$ cat config.mk
export PLATFORM = ihp-sg13g2
export DESIGN_NAME = fifo_lane_unpacker
export DESIGN_NICKNAME = d
export VERILOG_FILES = /design/src/rtl/fifo_lane_unpacker.sv
export SDC_FILE = /design/constraint.sdc
export NUM_CORES = 1
export LEC_CHECK = 0
export ABC_AREA = 1
export BUFFER_PORTS_ARGS = -buffer_cell sg13g2_buf_2
export CAP_MARGIN = 5
export CORE_MARGIN = 22
export CORE_UTILIZATION = 35
export CTS_CLUSTER_SIZE = 4
export DETAILED_ROUTE_END_ITERATION = 10
export GPL_ROUTABILITY_DRIVEN = 0
export GPL_TIMING_DRIVEN = 0
export SETUP_SLACK_MARGIN = 0.2
export SLEW_MARGIN = 20
export SYNTH_ARGS = -nofsm -noshare
export SYNTH_HDL_FRONTEND = slang
export SYNTH_SLANG_ARGS = --single-unit
$ cat constraint.sdc
create_clock -name CLK -period 1.15 [get_ports CLK]
set_input_delay 0.115 -clock CLK [delete_from_list [all_inputs] [get_ports CLK]]
set_output_delay 0.115 -clock CLK [all_outputs]
set_load 0.05 [all_outputs]
$ cat src/rtl/fifo_lane_unpacker.sv
// Read-side companion to the registered SRL FIFO: pops wide words and replays
// them lane by lane on a narrow valid/ready stream with first/last markers.
module fifo_lane_unpacker #(
  parameter int width = 128,
  parameter int lanes = 4
) (
  input  logic                     CLK,
  input  logic                     RST_N,
  input  logic                     CLR,
  input  logic                     F_EMPTY_N,
  input  logic [width-1:0]         F_D_OUT,
  output logic                     F_DEQ,
  output logic                     S_VALID,
  input  logic                     S_READY,
  output logic [width/lanes-1:0]   S_DATA,
  output logic                     S_FIRST,
  output logic                     S_LAST,
  output logic [15:0]              WORD_CNT
);

  localparam int LW    = width / lanes;
  localparam int IDX_W = (lanes > 1) ? $clog2(lanes) : 1;
  localparam logic [IDX_W-1:0] LAST_IDX = IDX_W'(lanes - 1);

  logic [width-1:0] hreg;
  logic             hvalid;
  logic [IDX_W-1:0] idx;
  logic [15:0]      cnt;

  logic at_last;
  logic xfer;

  assign at_last = (idx == LAST_IDX);
  assign xfer    = hvalid && S_READY;

  // The next word is popped in the same cycle the last lane leaves, which is
  // what removes the bubble between words; reset gates the pop so the FIFO is
  // never drained while this block is held in reset.
  assign F_DEQ = RST_N && F_EMPTY_N && !CLR && (!hvalid || (S_READY && at_last));

  // NOTE: sequential state uses non-blocking assignments so every register
  // samples pre-edge values; blocking here would create order-dependent races.
  always_ff @(posedge CLK or negedge RST_N) begin
    if (!RST_N) begin
      // NOTE: the holding register is reset as well so S_DATA reads zero out
      // of reset; it carries no reset otherwise needed for correctness.
      hreg   <= '0;
      hvalid <= 1'b0;
      idx    <= '0;
      cnt    <= '0;
    end else if (CLR) begin
      hvalid <= 1'b0;
      idx    <= '0;
      cnt    <= '0;
    end else if (F_DEQ) begin
      hreg   <= F_D_OUT;
      hvalid <= 1'b1;
      idx    <= '0;
      cnt    <= cnt + 16'd1;
    end else if (xfer && !at_last) begin
      idx    <= idx + IDX_W'(1);
    end else if (xfer) begin
      hvalid <= 1'b0;
      idx    <= '0;
    end
  end

  generate
    if (lanes == 1) begin : g_single
      assign S_DATA = hreg;
    end else begin : g_multi
      logic [lanes-1:0][LW-1:0] lane_view;
      assign lane_view = hreg;
      assign S_DATA    = lane_view[idx];
    end
  endgenerate

  assign S_VALID  = hvalid;
  assign S_FIRST  = (idx == '0);
  assign S_LAST   = at_last;
  assign WORD_CNT = cnt;

endmodule

Yosys cells after proc, flatten, opt, wreduce, memory -nomap -nowiden
Cells that the tools add are included.
{ "op_classes": {"n_addsub": 2, "magnitude_cmp": 1, "eq_ne": 2, "muxes": 12, "n_bitwise": 1, "reduce_logical": 16} }
{ "op_table": {"columns": ["op", "n"], "rows": [
  ["32-bit binary-select mux with 2-bit select", 1],
  ["16-bit 2-to-1 mux", 2],
  ["32-bit 2-to-1 mux", 1],
  ["16-bit by 1-bit adder with 16-bit output (second input constant)", 1],
  ["2-bit 2-to-1 mux", 4],
  ["1-bit logical AND", 6],
  ["1-bit 2-to-1 mux", 4],
  ["2-bit AND reduction", 2],
  ["4-bit nonzero test", 1],
  ["1-bit zero test", 3],
  ["2-bit by 3-bit less-than comparator with 1-bit output (second input constant)", 1],
  ["3-bit inequality test (second input constant)", 1],
  ["3-bit nonzero test", 1],
  ["2-bit by 1-bit adder with 2-bit output (second input constant)", 1],
  ["2-bit equality test (second input constant)", 1],
  ["2-bit zero test", 1],
  ["2-bit nonzero test", 1],
  ["1-bit logical OR", 1],
  ["1-bit NOT", 1]
]} }
{ "totals": {"ff_bits": 147, "inputBits": 133, "out_inout_bits": 52, "elab_cells": 38} }

Depth between registers and ports, before layout
Gate-level depths: netlist of run 1.
{ "logic_depth": {"word_depth": 6, "mapped_depth": 14, "depth_no_buf": 12} }

Worst setup path before layout of run 1
OpenSTA, ideal clock, no wires.
{ "synth_timing": {"path_type": "register to register", "startpoint": "register cnt[0], in the netlist WORD_CNT[0]", "endpoint": "register cnt[14], in the netlist WORD_CNT[14]", "setup_time_ns": 0.122, "t_arrival_ns": 1.221, "t_required_ns": 1.028, "setup_slack_ns": -0.193, "path_stages_with_launch": 10, "path_buffers": 0, "synth_period_minus_slack_ns": 1.343, "cell_sequence": "dfrbpq_1 nand2_2 inv_1 nand4_1 nor3_1 nand4_1 nor3_2 and2_1 nor2_1 nor2_1"} }
{ "synth_between": {"elab_chain_len": 3} }
{ "synth_rtl": {"columns": ["item", "line_no", "text"], "rows": [
  ["start: declaration", "28", "logic [15:0] cnt;"],
  ["start signal: assignment", "59", "cnt <= cnt + 16'd1;"],
  ["16-bit by 1-bit adder with 16-bit output", "59", null],
  ["16-bit 2-to-1 mux", "55", "end else if (F_DEQ) begin"],
  ["16-bit 2-to-1 mux", "51", "end else if (CLR) begin"]
]} }
No other way between the ends. The select of a mux whose other input is x is not followed.
A chain may end at the register's enable or synchronous reset.

Worst setup path in the final report of run 1
{ "layout_timing": {"startpoint": "register idx[0]", "endpoint": "register hvalid, in the netlist S_VALID"} }
{ "layout_between": {"elab_chain_len": 6, "word_cells_on_any_way": 11, "classes_between": "2 x eq/ne; 2 x mux; 7 x reduce/logical"} }
{ "layout_rtl": {"columns": ["item", "line_no", "text"], "rows": [
  ["start: declaration", "27", "logic [IDX_W-1:0] idx;"],
  ["start signal: assignment", "61", "idx <= idx + IDX_W'(1);"],
  ["2-bit equality test (*)", "33", "assign at_last = (idx == LAST_IDX);"],
  ["1-bit logical AND", "39", "assign F_DEQ = RST_N && F_EMPTY_N && !CLR && (!hvalid || (S_READY && at_last));"],
  ["1-bit logical OR", "39", null],
  ["1-bit logical AND", "39", null],
  ["3-bit inequality test (no line) (tied with other cells)", null, null],
  ["2-bit AND reduction (no line) / 1-bit 2-to-1 mux (equally long branches)", null, null],
  ["end signal: assignment", "48", "hvalid <= 1'b0;"],
  ["end signal: assignment", "52", "hvalid <= 1'b0;"],
  ["end signal: assignment", "57", "hvalid <= 1'b1;"],
  ["end: declaration", "26", "logic hvalid;"]
]} }
Mark *: on every way between the ends. The rest lies on a longest branch, timed or not.

==> reports/summary.md, run 1 <==
During placement, the flow inserted port buffers numbering 183. The setup path with the least slack is of type flip-flop to flip-flop. STA puts the critical path data arrival time at 1790 ps.

The number of global-route vias before repair is 6537. The finished layout holds 1002 standard cells, fillers aside. The repair_antennas step left the layout with diodes totalling 0. TritonCTS built the clock tree. The run gives 5 as the count of H-tree levels built during CTS.

The tools report the number of hold-slack violations in the final timing report as 3. Dividing the detail-routed wire length by the instance count gives 35.9 um. The placed wire-length estimate was 24100 um. Wire segments on Metal4 add up to 977 um in the final route. Critical path's most frequent cell: buf_1. The logs give 19900 um for the Metal2 wire length and 4 for the number of detailed-routing iterations run before antenna repair.

Counting flops and latches in the post-synthesis netlist gives 147. The floorplan has 47 rows. The worst-path cell with the longest stage delay was dfrbpq_1. The later pin in the worst-skew pair is clocked with a latency of 370 ps. After routing the design area is 21200 um^2. The worst setup path is launched from a flip-flop. The critical path goes through buf_8, nand2_2, o21ai_1, buf_1, buf_1, buf_1, buf_1, buf_1, buf_1, buf_1, buf_1, buf_1, buf_1, buf_1, buf_1, buf_2, o21ai_1. Summing every instance area after synthesis gives 11500 um^2. Class of the tightest hold or removal check: input port to flip-flop. Largest voltage drop on the vdd net: 67600 uV. In this run the tightest slew margin relative to its limit is 89.8%.

In this design, the stage delay of the slowest critical-path cell is 180 ps. The actual slew at the worst max-slew pin came out at 255 ps. The worst hold path begins at CLR.

After synthesis, the most frequently instantiated cells are dfrbpq_1, mux2_1, a22oi_1. Of the synthesized area, sequential elements account for 62.8%. The maximum clock skew at final layout came out at 6.00 ps.

Using the TritonRoute via totals, the vias-per-cell ratio works out to 5.86. The tools report the number of design-rule violations left by the first detailed-router iteration as 265. The floorplan step set the die width to 225 um.

In this run the standard cell core region covers 32100 um^2. Compared with the post-synthesis result, the final layout area differs by 85.0%. Counting every instance in the synthesized netlist gives 491. The first global-routing pass estimated 52000 um of wire.

In the finished design, the share of the clock period the worst path needs comes to 134%. The tools report the final worst hold slack as -96.7 ps. Setup repair after global routing could not meet its margin everywhere.

The number of buffers and inverters on the critical path is 14. For the maximum clock path buffer count, the log shows 3. The worst register-to-register path ends at S_VALID. The worst register-to-register path has a setup slack of -390 ps. On the critical path the largest part of the delay comes from buffers and inverters.

Sorting the synthesized cells by area gives the leading types as dfrbpq_1, mux2_1, a22oi_1, nand2_1, buf_1. The start point of the critical path was idx[0]. In the post-synthesis netlist, the cell with the most instances is dfrbpq_1. The largest total area in the synthesized netlist belongs to dfrbpq_1. The logs give 50600 um^2 for the area enclosed by the die boundary and -45320 ps for the aggregate negative setup slack. The shortest period the worst path allows is 1540 ps, and the number of violations of the max-capacitance limit is 0.

Entering global routing, the biggest net connects 17 pins. During tapcell insertion the tool placed 0 well taps. Summed over all nets, wire length on Metal3 after detailed routing comes to 15100 um. The number of hold buffers added after CTS was 129.

The fmax was 647 MHz. The most used flip-flop cell after synthesis is dfrbpq_1. The number of max-fanout violations in the final report was 1.

The total power divided by cell area came out at 950 nW/um^2. The highest layer touched by signal routing is Metal4. CTS saw 147 sinks. Clock-pin slew was measured on the worst setup and hold paths at 30 ps.

For the worst-case setup margin in the final layout, the log shows -395 ps. The number of antenna violations at the first check in global routing was 0. Detailed routing inserted a total of 5870 vias.

Fraction of layout cells with a size suffix above 1: 42.3%. Data on the critical path is required at its endpoint by 1400 ps. The final reports fail on hold timing, fanout limit, setup timing. The tools report the end point of the most critical hold path as WORD_CNT[1]. Measured in cells, the most critical reg-to-reg path has a length of 17. The startpoint identified for the worst register-to-register timing path is idx[0].

In this run the clock root is driven by a buf_8. After detailed routing, the total wire length is 36000 um. In the routed design, unresolved DRC markers number 0. The leakage power was 0.965 uW; the instance count along the most critical hold path was 2. The synthesized netlist net count came out at 624.

The number of library cell types mapped by synthesis is 24. In this run the worst path has a maximum fanout of 5. 185 I/O pins were placed.

The count of nets left with antenna violations once routing finished came out at 0. The run finished, with violations left. The run gives 35.8% as the starting density of the core. TritonCTS buffer count: 49. Including well taps, the total number of placed cells is 727. Residual overflow from global routing: 0.

The mean instance size in the synthesized netlist was 23.3 um^2; the number of warnings issued by yosys was 1. The total routing usage reported by global routing was 9.28%; the placed instance area was 13700 um^2. Height of the chip: 225 um. In the final design database the tool counted 1124 nets.

The tools report the endpoint class of the critical path as a flip-flop. Count of endpoints failing setup in the final report: 181. The max-slew violation count is 0. The synthesized design devotes to its leading area cell type 62.8% of total area.
[power breakdown]
part	switching (uW)	internal, uW	total, uW
logic	2440	3060	5500
registers	386	8190	8570
clock network	1920	4160	6080
total	4740	15400	20200
[layout by cell type, fill, tap and decap left out, drive strengths merged]
cell type,netlist,routed
buf,31,400
nor2,22,22
a22oi,64,64
nor2b,6,6
nand2,44,44
dfrbpq,147,147
and3,3,3
inv,14,27
nor3,14,14
nand4,2,2
nand3,3,3
and2,3,3
a21oi,4,4
mux2,128,128
o21ai,6,6
dlygate4sd3,0,129
[kinds of logic (layout without fill, tap and decap cells)]
| kind of cell | Yosys count | after routing | synth area share (%) |
|---|---|---|---|
| flops | 147 | 147 | 62.8 |
| mux | 128 | 128 | 20.3 |
| simple gates | 97 | 97 | 7.08 |
| compound gates | 74 | 74 | 6.85 |
| buf+inv | 45 | 556 | 2.98 |
[metrics by stage]
stage / hold slack (ps) / utilization [%] / power, uW / worst slack (ps)
finish: -96.7 / 66.1 / 20200 / -395
global route: -121 / 66.1 / 20800 / -492
CTS: -111 / 62.9 / 19900 / -262
detailed placement: 281 / 42.8 / 12000 / -1600
global placement: 276 / 41.6 / 11800 / -1730
floorplan: 212 / - / 10700 / -93.8
[flip-flops by register name, summed over array words and instances, names as in the netlist]
name / count
g_multi.lane_view: 128
WORD_CNT: 16
S_VALID: 1
idx: 2
[repair_timing]
item | in CTS | in global routing
pin swaps | 40 | 41
cloned | 0 | 0
endpoints found under the hold margin | 134 | 3
setup buffers | 62 | 22
setup endpoints to repair | 182 | 182
resized for setup | 278 | 76
[per-layer routing]
| metal | vias to the layer above | GRT usage, % |
|---|---|---|
| Metal5 | - | 0 |
| Metal4 | 0 | 0.312 |
| Metal3 | 127 | 14.2 |
| Metal2 | 2837 | 23.7 |
| Metal1 | 2906 | - |
[cell type report]
type,instances,area [um^2]
Clock inverter,13,70.8
Sequential cell,147,7210
Fill cell,1342,10900
Multi-Input combinational cell,299,4160
Inverter,14,102
Buffer,31,996
Clock buffer,49,1500
Timing Repair Buffer,449,7160
[worst max-delay path by stage]
stage	to	cells after the start	slack [ps]
floorplan	WORD_CNT[14]	9	-90
global placement	WORD_CNT[10]	13	-1730
detailed placement	g_multi.lane_view[78]	13	-1600
CTS	S_VALID	17	-260
global route	S_VALID	17	-490
finish	S_VALID	17	-390
No activity file was read; power rests on OpenSTA's default activity.
==> run 2: changes to the inputs <==
==> constraint.sdc (replaced) <==
create_clock -name CLK -period 1.9 [get_ports CLK]
set_input_delay 0.19 -clock CLK [delete_from_list [all_inputs] [get_ports CLK]]
set_output_delay 0.19 -clock CLK [all_outputs]
set_load 0.05 [all_outputs]
==> reports/summary.md, run 2 (synthesized netlist as in run 1, its figures left out) <==
For the number of placed instances with taps included, the log shows 729 (+0.28%). The placed instance area is 13500 um^2 (-1.4%), and the floorplan die width is 225 um (unchanged). The part of the total power dissipated in sequential elements was 46.9% (+4.4 points).

The fmax came out at 632 MHz. The run gives 5 (unchanged) as the count of H-tree levels built during CTS. The Metal2 wire length was 17200 um (-14%); the required time of the critical path was 1710 ps (+310 ps).

The tools report the number of max-fanout violations in the final report as 1 (unchanged). The run gives 1390 ps (-400 ps) as the critical path arrival. For the number of nets in the final layout, the log shows 1032 (-8.2%). The logs give 1.10 uW (+14%) for the leakage power and 171 (-35%) for the number of design-rule violations left by the first detailed-router iteration.

The maximum cell stage delay along the critical path came out at 180 ps (about the same). The maximum clock skew at final layout was 13.9 ps (+7.89 ps). The run gives 910 (-9.2%) as the final standard cell count with taps included and fillers excluded. The worst hold path belongs to the class input port to flip-flop.

For the number of well taps, the log shows 0 (unchanged). The detailed-route wire length is 31900 um (-11%), and the maximum clock path buffer count is 3 (unchanged). The worst setup path is of the flip-flop to output pin kind. For this design, the slowest cell found on the critical path is dfrbpq_1. The fraction of layout cells with a size suffix above 1 was 32.2% (-10 points); the flip-flop count of the largest register after layout was 128 (unchanged). The logs give 4 (unchanged) for the number of detailed-routing iterations run before antenna repair and 49 (unchanged) for the TritonCTS buffer count. The number of placed I/O pins came out at 185 (unchanged). The average wire per cell in the routed design is 35.1 um (-2.4%). The top cell types in the final layout, fill and taps aside, are buf_2, dfrbpq_1, mux2_1. TritonCTS built the clock tree.

The per-cell via count in the routed design was 5.85 (-0.15%). The max-slew violation count is 0 (unchanged). The Metal4 wire length came out at 399 um (-59%). For the final cell area excluding filler cells, the log shows 17300 um^2 (-19%). The number of violations of the max-capacitance limit is 0 (unchanged), and the core occupancy in the finished layout is 53.8% (-12 points).

Clock transition at the registers of the reported paths: 30 ps (about the same). The area enclosed by the die boundary was 50600 um^2 (unchanged). The number of hold-slack violations in the final timing report is 0 (-3), and the number of antenna repair diodes is 0 (unchanged). The tools report the length of routed Metal3 wiring as 14300 um (-5.0%). For the worst-case setup margin in the final layout, the log shows 318 ps (+712 ps).

The run finished, with violations left. The height of the chip is 225 um (unchanged). Area overhead of the layout relative to synthesis: 50.5%. The leading cell type in the layout, fill and taps excluded is buf_2. The smallest clock period supported by the final layout is computed as 1580 ps. The largest voltage drop on the vdd net is 8950 uV (-87%). The worst setup path is launched from a flip-flop. For the worst-case headroom to the max-slew limit, the log shows 87.8% (-2.1 points).

Combinational group share of total power: 20.1% (-7.2 points). The tools report the pre-CTS setup slack as -784 ps (+814 ps). The final critical path takes up 83.3% of the cycle.

The clock sink count came out at 147 (unchanged). The number of placement rows came out at 47 (unchanged). The number of global-route vias before repair is 5929 (-9.3%), and the floorplan core area is 32100 um^2 (unchanged). The total power divided by cell area came out at 641 nW/um^2 (-33%). The via count of the routed design came out at 5323 (-9.3%). The final reports fail on fanout limit. The count of endpoints failing setup in the final report was 0 (-100%); the pin count of the biggest net entering global routing was 17 (unchanged).

Final routed DRC violation total: 0 (unchanged). The clock latency at the later pin of the worst-skew pair was 380 ps (about the same); the switching power as a share of total power was 23.5% (-0.074 points). The residual antenna-violating net count after detailed routing is 0 (unchanged), and the placed wire-length estimate is 23800 um (-1.0%).

The first-pass GRT wire length came out at 46600 um (-10%). The cell-internal power was 8460 uW (-45%). STA classifies the critical path endpoint as an output pin.

The residual overflow from global routing was 0 (unchanged); the number of antenna violations at the first check in global routing was 0 (unchanged). The run gives 33.0% (+2.8 points) as the part of the total power dissipated in the clock network. The total routing usage reported by global routing was 8.36% (-0.92 points). The actual slew at the worst max-slew pin is 307 ps (+51.8 ps), and the count of port buffers added during placement is 183 (unchanged).

The critical path goes through buf_8, nor2b_1, buf_4, buf_2, buf_4, a22oi_1, nand2_1, buf_2. The logs give 2590 uW (-45%) for the switching power of the nets and 35.8% (unchanged) for the starting density of the core. Setup repair after global routing left no endpoint under its margin.

Maximum fanout encountered on the critical timing path: 8 (+3). The root buffer cell chosen for the clock tree is buf_8. The final worst hold slack was 16.9 ps (+114 ps).
-- run 2: cell types whose count changed in the layout (fill, tap and decap cells not counted), sizes merged --
| cell | change |
|---|---|
| dlygate4sd3 | -16 |
| buf | -76 |
-- run 2: power groups by stage --
stage / registers, uW / clock network [uW] / logic (uW)
floorplan: 5130 / 0 / 1280
global placement: 5200 / 0 / 1880
detailed placement: 5210 / 0 / 1950
CTS: 5180 / 3660 / 2110
global route: 5230 / 3840 / 2380
finish: 5180 / 3650 / 2220
-- run 2: timing repair --
action                     CTS  global route
pin swaps                    1             2
setup endpoints to repair  135            55
hold endpoints to repair    90            25
setup buffers                2             4
resized for setup           39            30
gates cloned                 0             0
hold buffers                88            25
-- run 2: metrics by stage --
stage          power [uW]  setup TNS [ps]
2_1_floorplan        6410               0
3_3_place_gp         7080         -183490
3_5_place_dp         7160          -58950
4_1_cts             11000               0
5_1_grt             11400               0
6_report            11100               0
-- run 2: per-layer routing --
layer / vias up / share of wire [%] / track usage [%]
Metal1: 2711 / - / -
Metal3: 62 / 45 / 13.6
Metal4: 0 / 1.2 / 0
Metal5: - / 0 / 0
Metal2: 2550 / 54 / 20.6
-- run 2: layout make-up --
| type | count | area (um^2) |
|---|---|---|
| Sequential cell | 147 | 7200 |
| Inverter | 14 | 85.3 |
| Timing Repair Buffer | 357 | 4150 |
| Buffer | 31 | 310 |
| Fill cell | 1636 | 14800 |
| Clock inverter | 13 | 70.8 |
| Multi-Input combinational cell | 299 | 3930 |
| Clock buffer | 49 | 1500 |
-- run 2: final timing paths --
path                       slack [ps]  depth (start not counted)         start                     end
hold / removal                     20                          2   F_D_OUT[41]   g_multi.lane_view[41]
min in group asynchronous         250                          2         RST_N  g_multi.lane_view[118]
hold reg to reg                   310                          2  WORD_CNT[11]            WORD_CNT[11]
setup / recovery                  320                          8        idx[0]              S_DATA[28]
setup reg to reg                  350                         11        idx[0]   g_multi.lane_view[60]
max in group asynchronous         920                          5         RST_N   g_multi.lane_view[90]
-- run 2: critical path, delay by kind of cell, from the launching register on --
kind / cells / cell delay (ps)
and+or+nand+nor: 2 / 150
DFF: 1 / 180
AOI/OAI and AO/OA: 1 / 60
buffers and inverters: 5 / 620
==> run 3: changes to the inputs <==
==> constraint.sdc (replaced) <==
create_clock -name CLK -period 1.55 [get_ports CLK]
set_input_delay 0.155 -clock CLK [delete_from_list [all_inputs] [get_ports CLK]]
set_output_delay 0.155 -clock CLK [all_outputs]
set_load 0.05 [all_outputs]
==> reports/summary.md, run 3 (synthesized netlist as in run 1, its figures left out) <==
The pre-CTS setup slack was -1100 ps (-315 ps); the residual overflow from global routing was 0 (unchanged). The number of well taps is 0 (unchanged). The flip-flop count of the largest register after layout came out at 128 (unchanged). The final reports fail on fanout limit. The number of placed instances with taps included was 729 (unchanged). STA classifies the critical path endpoint as an output pin. The worst-case headroom to the max-slew limit is 89.6% (+1.8 points). The count of endpoints failing setup in the final report came out at 0 (unchanged). The logs give 981 (+7.8%) for the final standard cell count with taps included and fillers excluded and 19800 um^2 (+15%) for the final cell area excluding filler cells.

The tools report the number of antenna repair diodes as 0 (unchanged). The average wire per cell in the routed design came out at 35.1 um (about the same). The run finished, with violations left. The height of the chip was 225 um (unchanged); the number of hold-slack violations in the final timing report was 0 (unchanged). The tree is rooted in a buf_8.

Class of the tightest hold or removal check: input port to flip-flop. In the layout the commonest cells are buf_2, dfrbpq_1, dlygate4sd3_1. Number of detailed-routing iterations run before antenna repair: 4 (unchanged).

The floorplan die width came out at 225 um (unchanged). The classification of the worst setup path is flip-flop to output pin. The count of port buffers added during placement is 183 (unchanged), and the shortest period the worst path allows is 1440 ps. The run gives 3 (unchanged) as the maximum clock path buffer count.

The fraction of layout cells with a size suffix above 1 is 38.1% (+5.9 points), and the number of design-rule violations left by the first detailed-router iteration is 173 (+1.2%). The number of antenna violations at the first check in global routing came out at 0 (unchanged). The area overhead of the layout relative to synthesis is 72.7%, and the TritonCTS buffer count is 49 (unchanged).

The placed wire-length estimate was 23800 um (unchanged). The maximum fanout encountered on the critical timing path was 8 (unchanged). The largest voltage drop on the vdd net came out at 10400 uV (+16%).

The count of H-tree levels built during CTS was 5 (unchanged). For the clock latency at the later pin of the worst-skew pair, the log shows 380 ps (about the same). Static timing analysis puts the maximum clock frequency at 693 MHz. Residual antenna-violating net count after detailed routing: 0 (unchanged). The logs give 185 (unchanged) for the number of placed I/O pins and 12.9 ps (-0.970 ps) for the maximum clock skew at final layout. The starting density of the core was 35.8% (unchanged). The number of violations of the max-capacitance limit is 0 (unchanged).

The leakage power came out at 1.02 uW (-7.5%). The number of max-fanout violations in the final report was 1 (unchanged). The clock transition at the registers of the reported paths was 30 ps (about the same); the detailed-route wire length was 34400 um (+7.8%).

The run gives 47 (unchanged) as the number of placement rows. TritonCTS built the clock tree. The clock sink count is 147 (unchanged). The floorplan core area is 32100 um^2 (unchanged). The required time of the critical path is 1390 ps (-320 ps), and the per-cell via count in the routed design is 5.75 (-1.6%). The number of nets in the final layout came out at 1103 (+6.9%). The area enclosed by the die boundary came out at 50600 um^2 (unchanged).

The aggregate negative setup slack came out at 0 ps (unchanged). The critical path arrival was 1290 ps (-100 ps); the overall power after layout was 14900 uW (+35%). The pin count of the biggest net entering global routing came out at 17 (unchanged). The via count of the routed design was 5644 (+6.0%); the total power divided by cell area was 754 nW/um^2 (+18%). Setup repair after global routing could not meet its margin everywhere. For the max-slew violation count, the log shows 0 (unchanged).

The actual slew at the worst max-slew pin is 262 ps (-45.1 ps), and the final routed DRC violation total is 0 (unchanged). The logs give 6273 (+5.8%) for the number of global-route vias before repair and 1432 (-12%) for the count of filler cells inserted in the layout. The leading cell type in the layout, fill and taps excluded is buf_2. First-pass GRT wire length: 50000 um (+7.2%).

The worst path uses 93.1% of the clock period. The worst setup path is launched from a flip-flop. For the total routing usage reported by global routing, the log shows 8.95% (+0.59 points). The placed instance area is 13500 um^2 (unchanged).

The tools report the worst-case setup margin in the final layout as 107 ps (-211 ps).
run 3: critical path: stages (launching register included):
cell,delay [ps]
dfrbpq_1,180
buf_8,80
nor2b_2,80
buf_8,90
buf_16,80
buf_16,70
a22oi_1,120
nand2_2,100
buf_8,110
run 3: area by class of cell:
class | count | area [um^2] | area share (%)
timing repair buffer | 428 | 6030 | 30.5
clock inverter | 13 | 70.8 | 0.357
clock buffer | 49 | 1500 | 7.60
inverter | 14 | 103 | 0.522
sequential | 147 | 7210 | 36.4
buffer | 31 | 775 | 3.91
multi-input combinational | 299 | 4100 | 20.7
run 3: what timing repair did:
item,4_1_cts,5_1_grt
setup buffers,28,30
pin swaps,23,46
endpoints found under the setup margin,178,168
hold endpoints to repair,131,2
hold buffers,129,3
gates resized for setup,215,96
run 3: path summary, 6_finish.rpt:
kind	from	endpoint	slack [ps]	depth (start not counted)
hold reg to reg	WORD_CNT[11]	WORD_CNT[11]	310	2
hold / removal	CLR	idx[1]	30	4
setup / recovery	idx[0]	S_DATA[16]	110	8
min in group asynchronous	RST_N	g_multi.lane_view[118]	190	2
setup reg to reg	idx[0]	WORD_CNT[5]	110	16
max in group asynchronous	RST_N	g_multi.lane_view[90]	620	5
run 3: power breakdown:
part,internal [uW],switching (uW)
logic,2310,1770
registers,6070,286
clock network,3090,1400
run 3: routing by layer:
metal / share of wire, % / wire, um / GRT usage, %
Metal4: 1.6 / 559 / 0.269
Metal5: 0.012 / 4 / 0
Metal3: 43 / 14700 / 14.0
Metal2: 56 / 19100 / 22.5
run 3: through the flow:
step,hold slack [ps],utilization (%)
global placement,292,40.9
CTS,17.5,58.4
finish,28.7,61.7
floorplan,252,-
global route,2.16,61.7
detailed placement,298,42.2
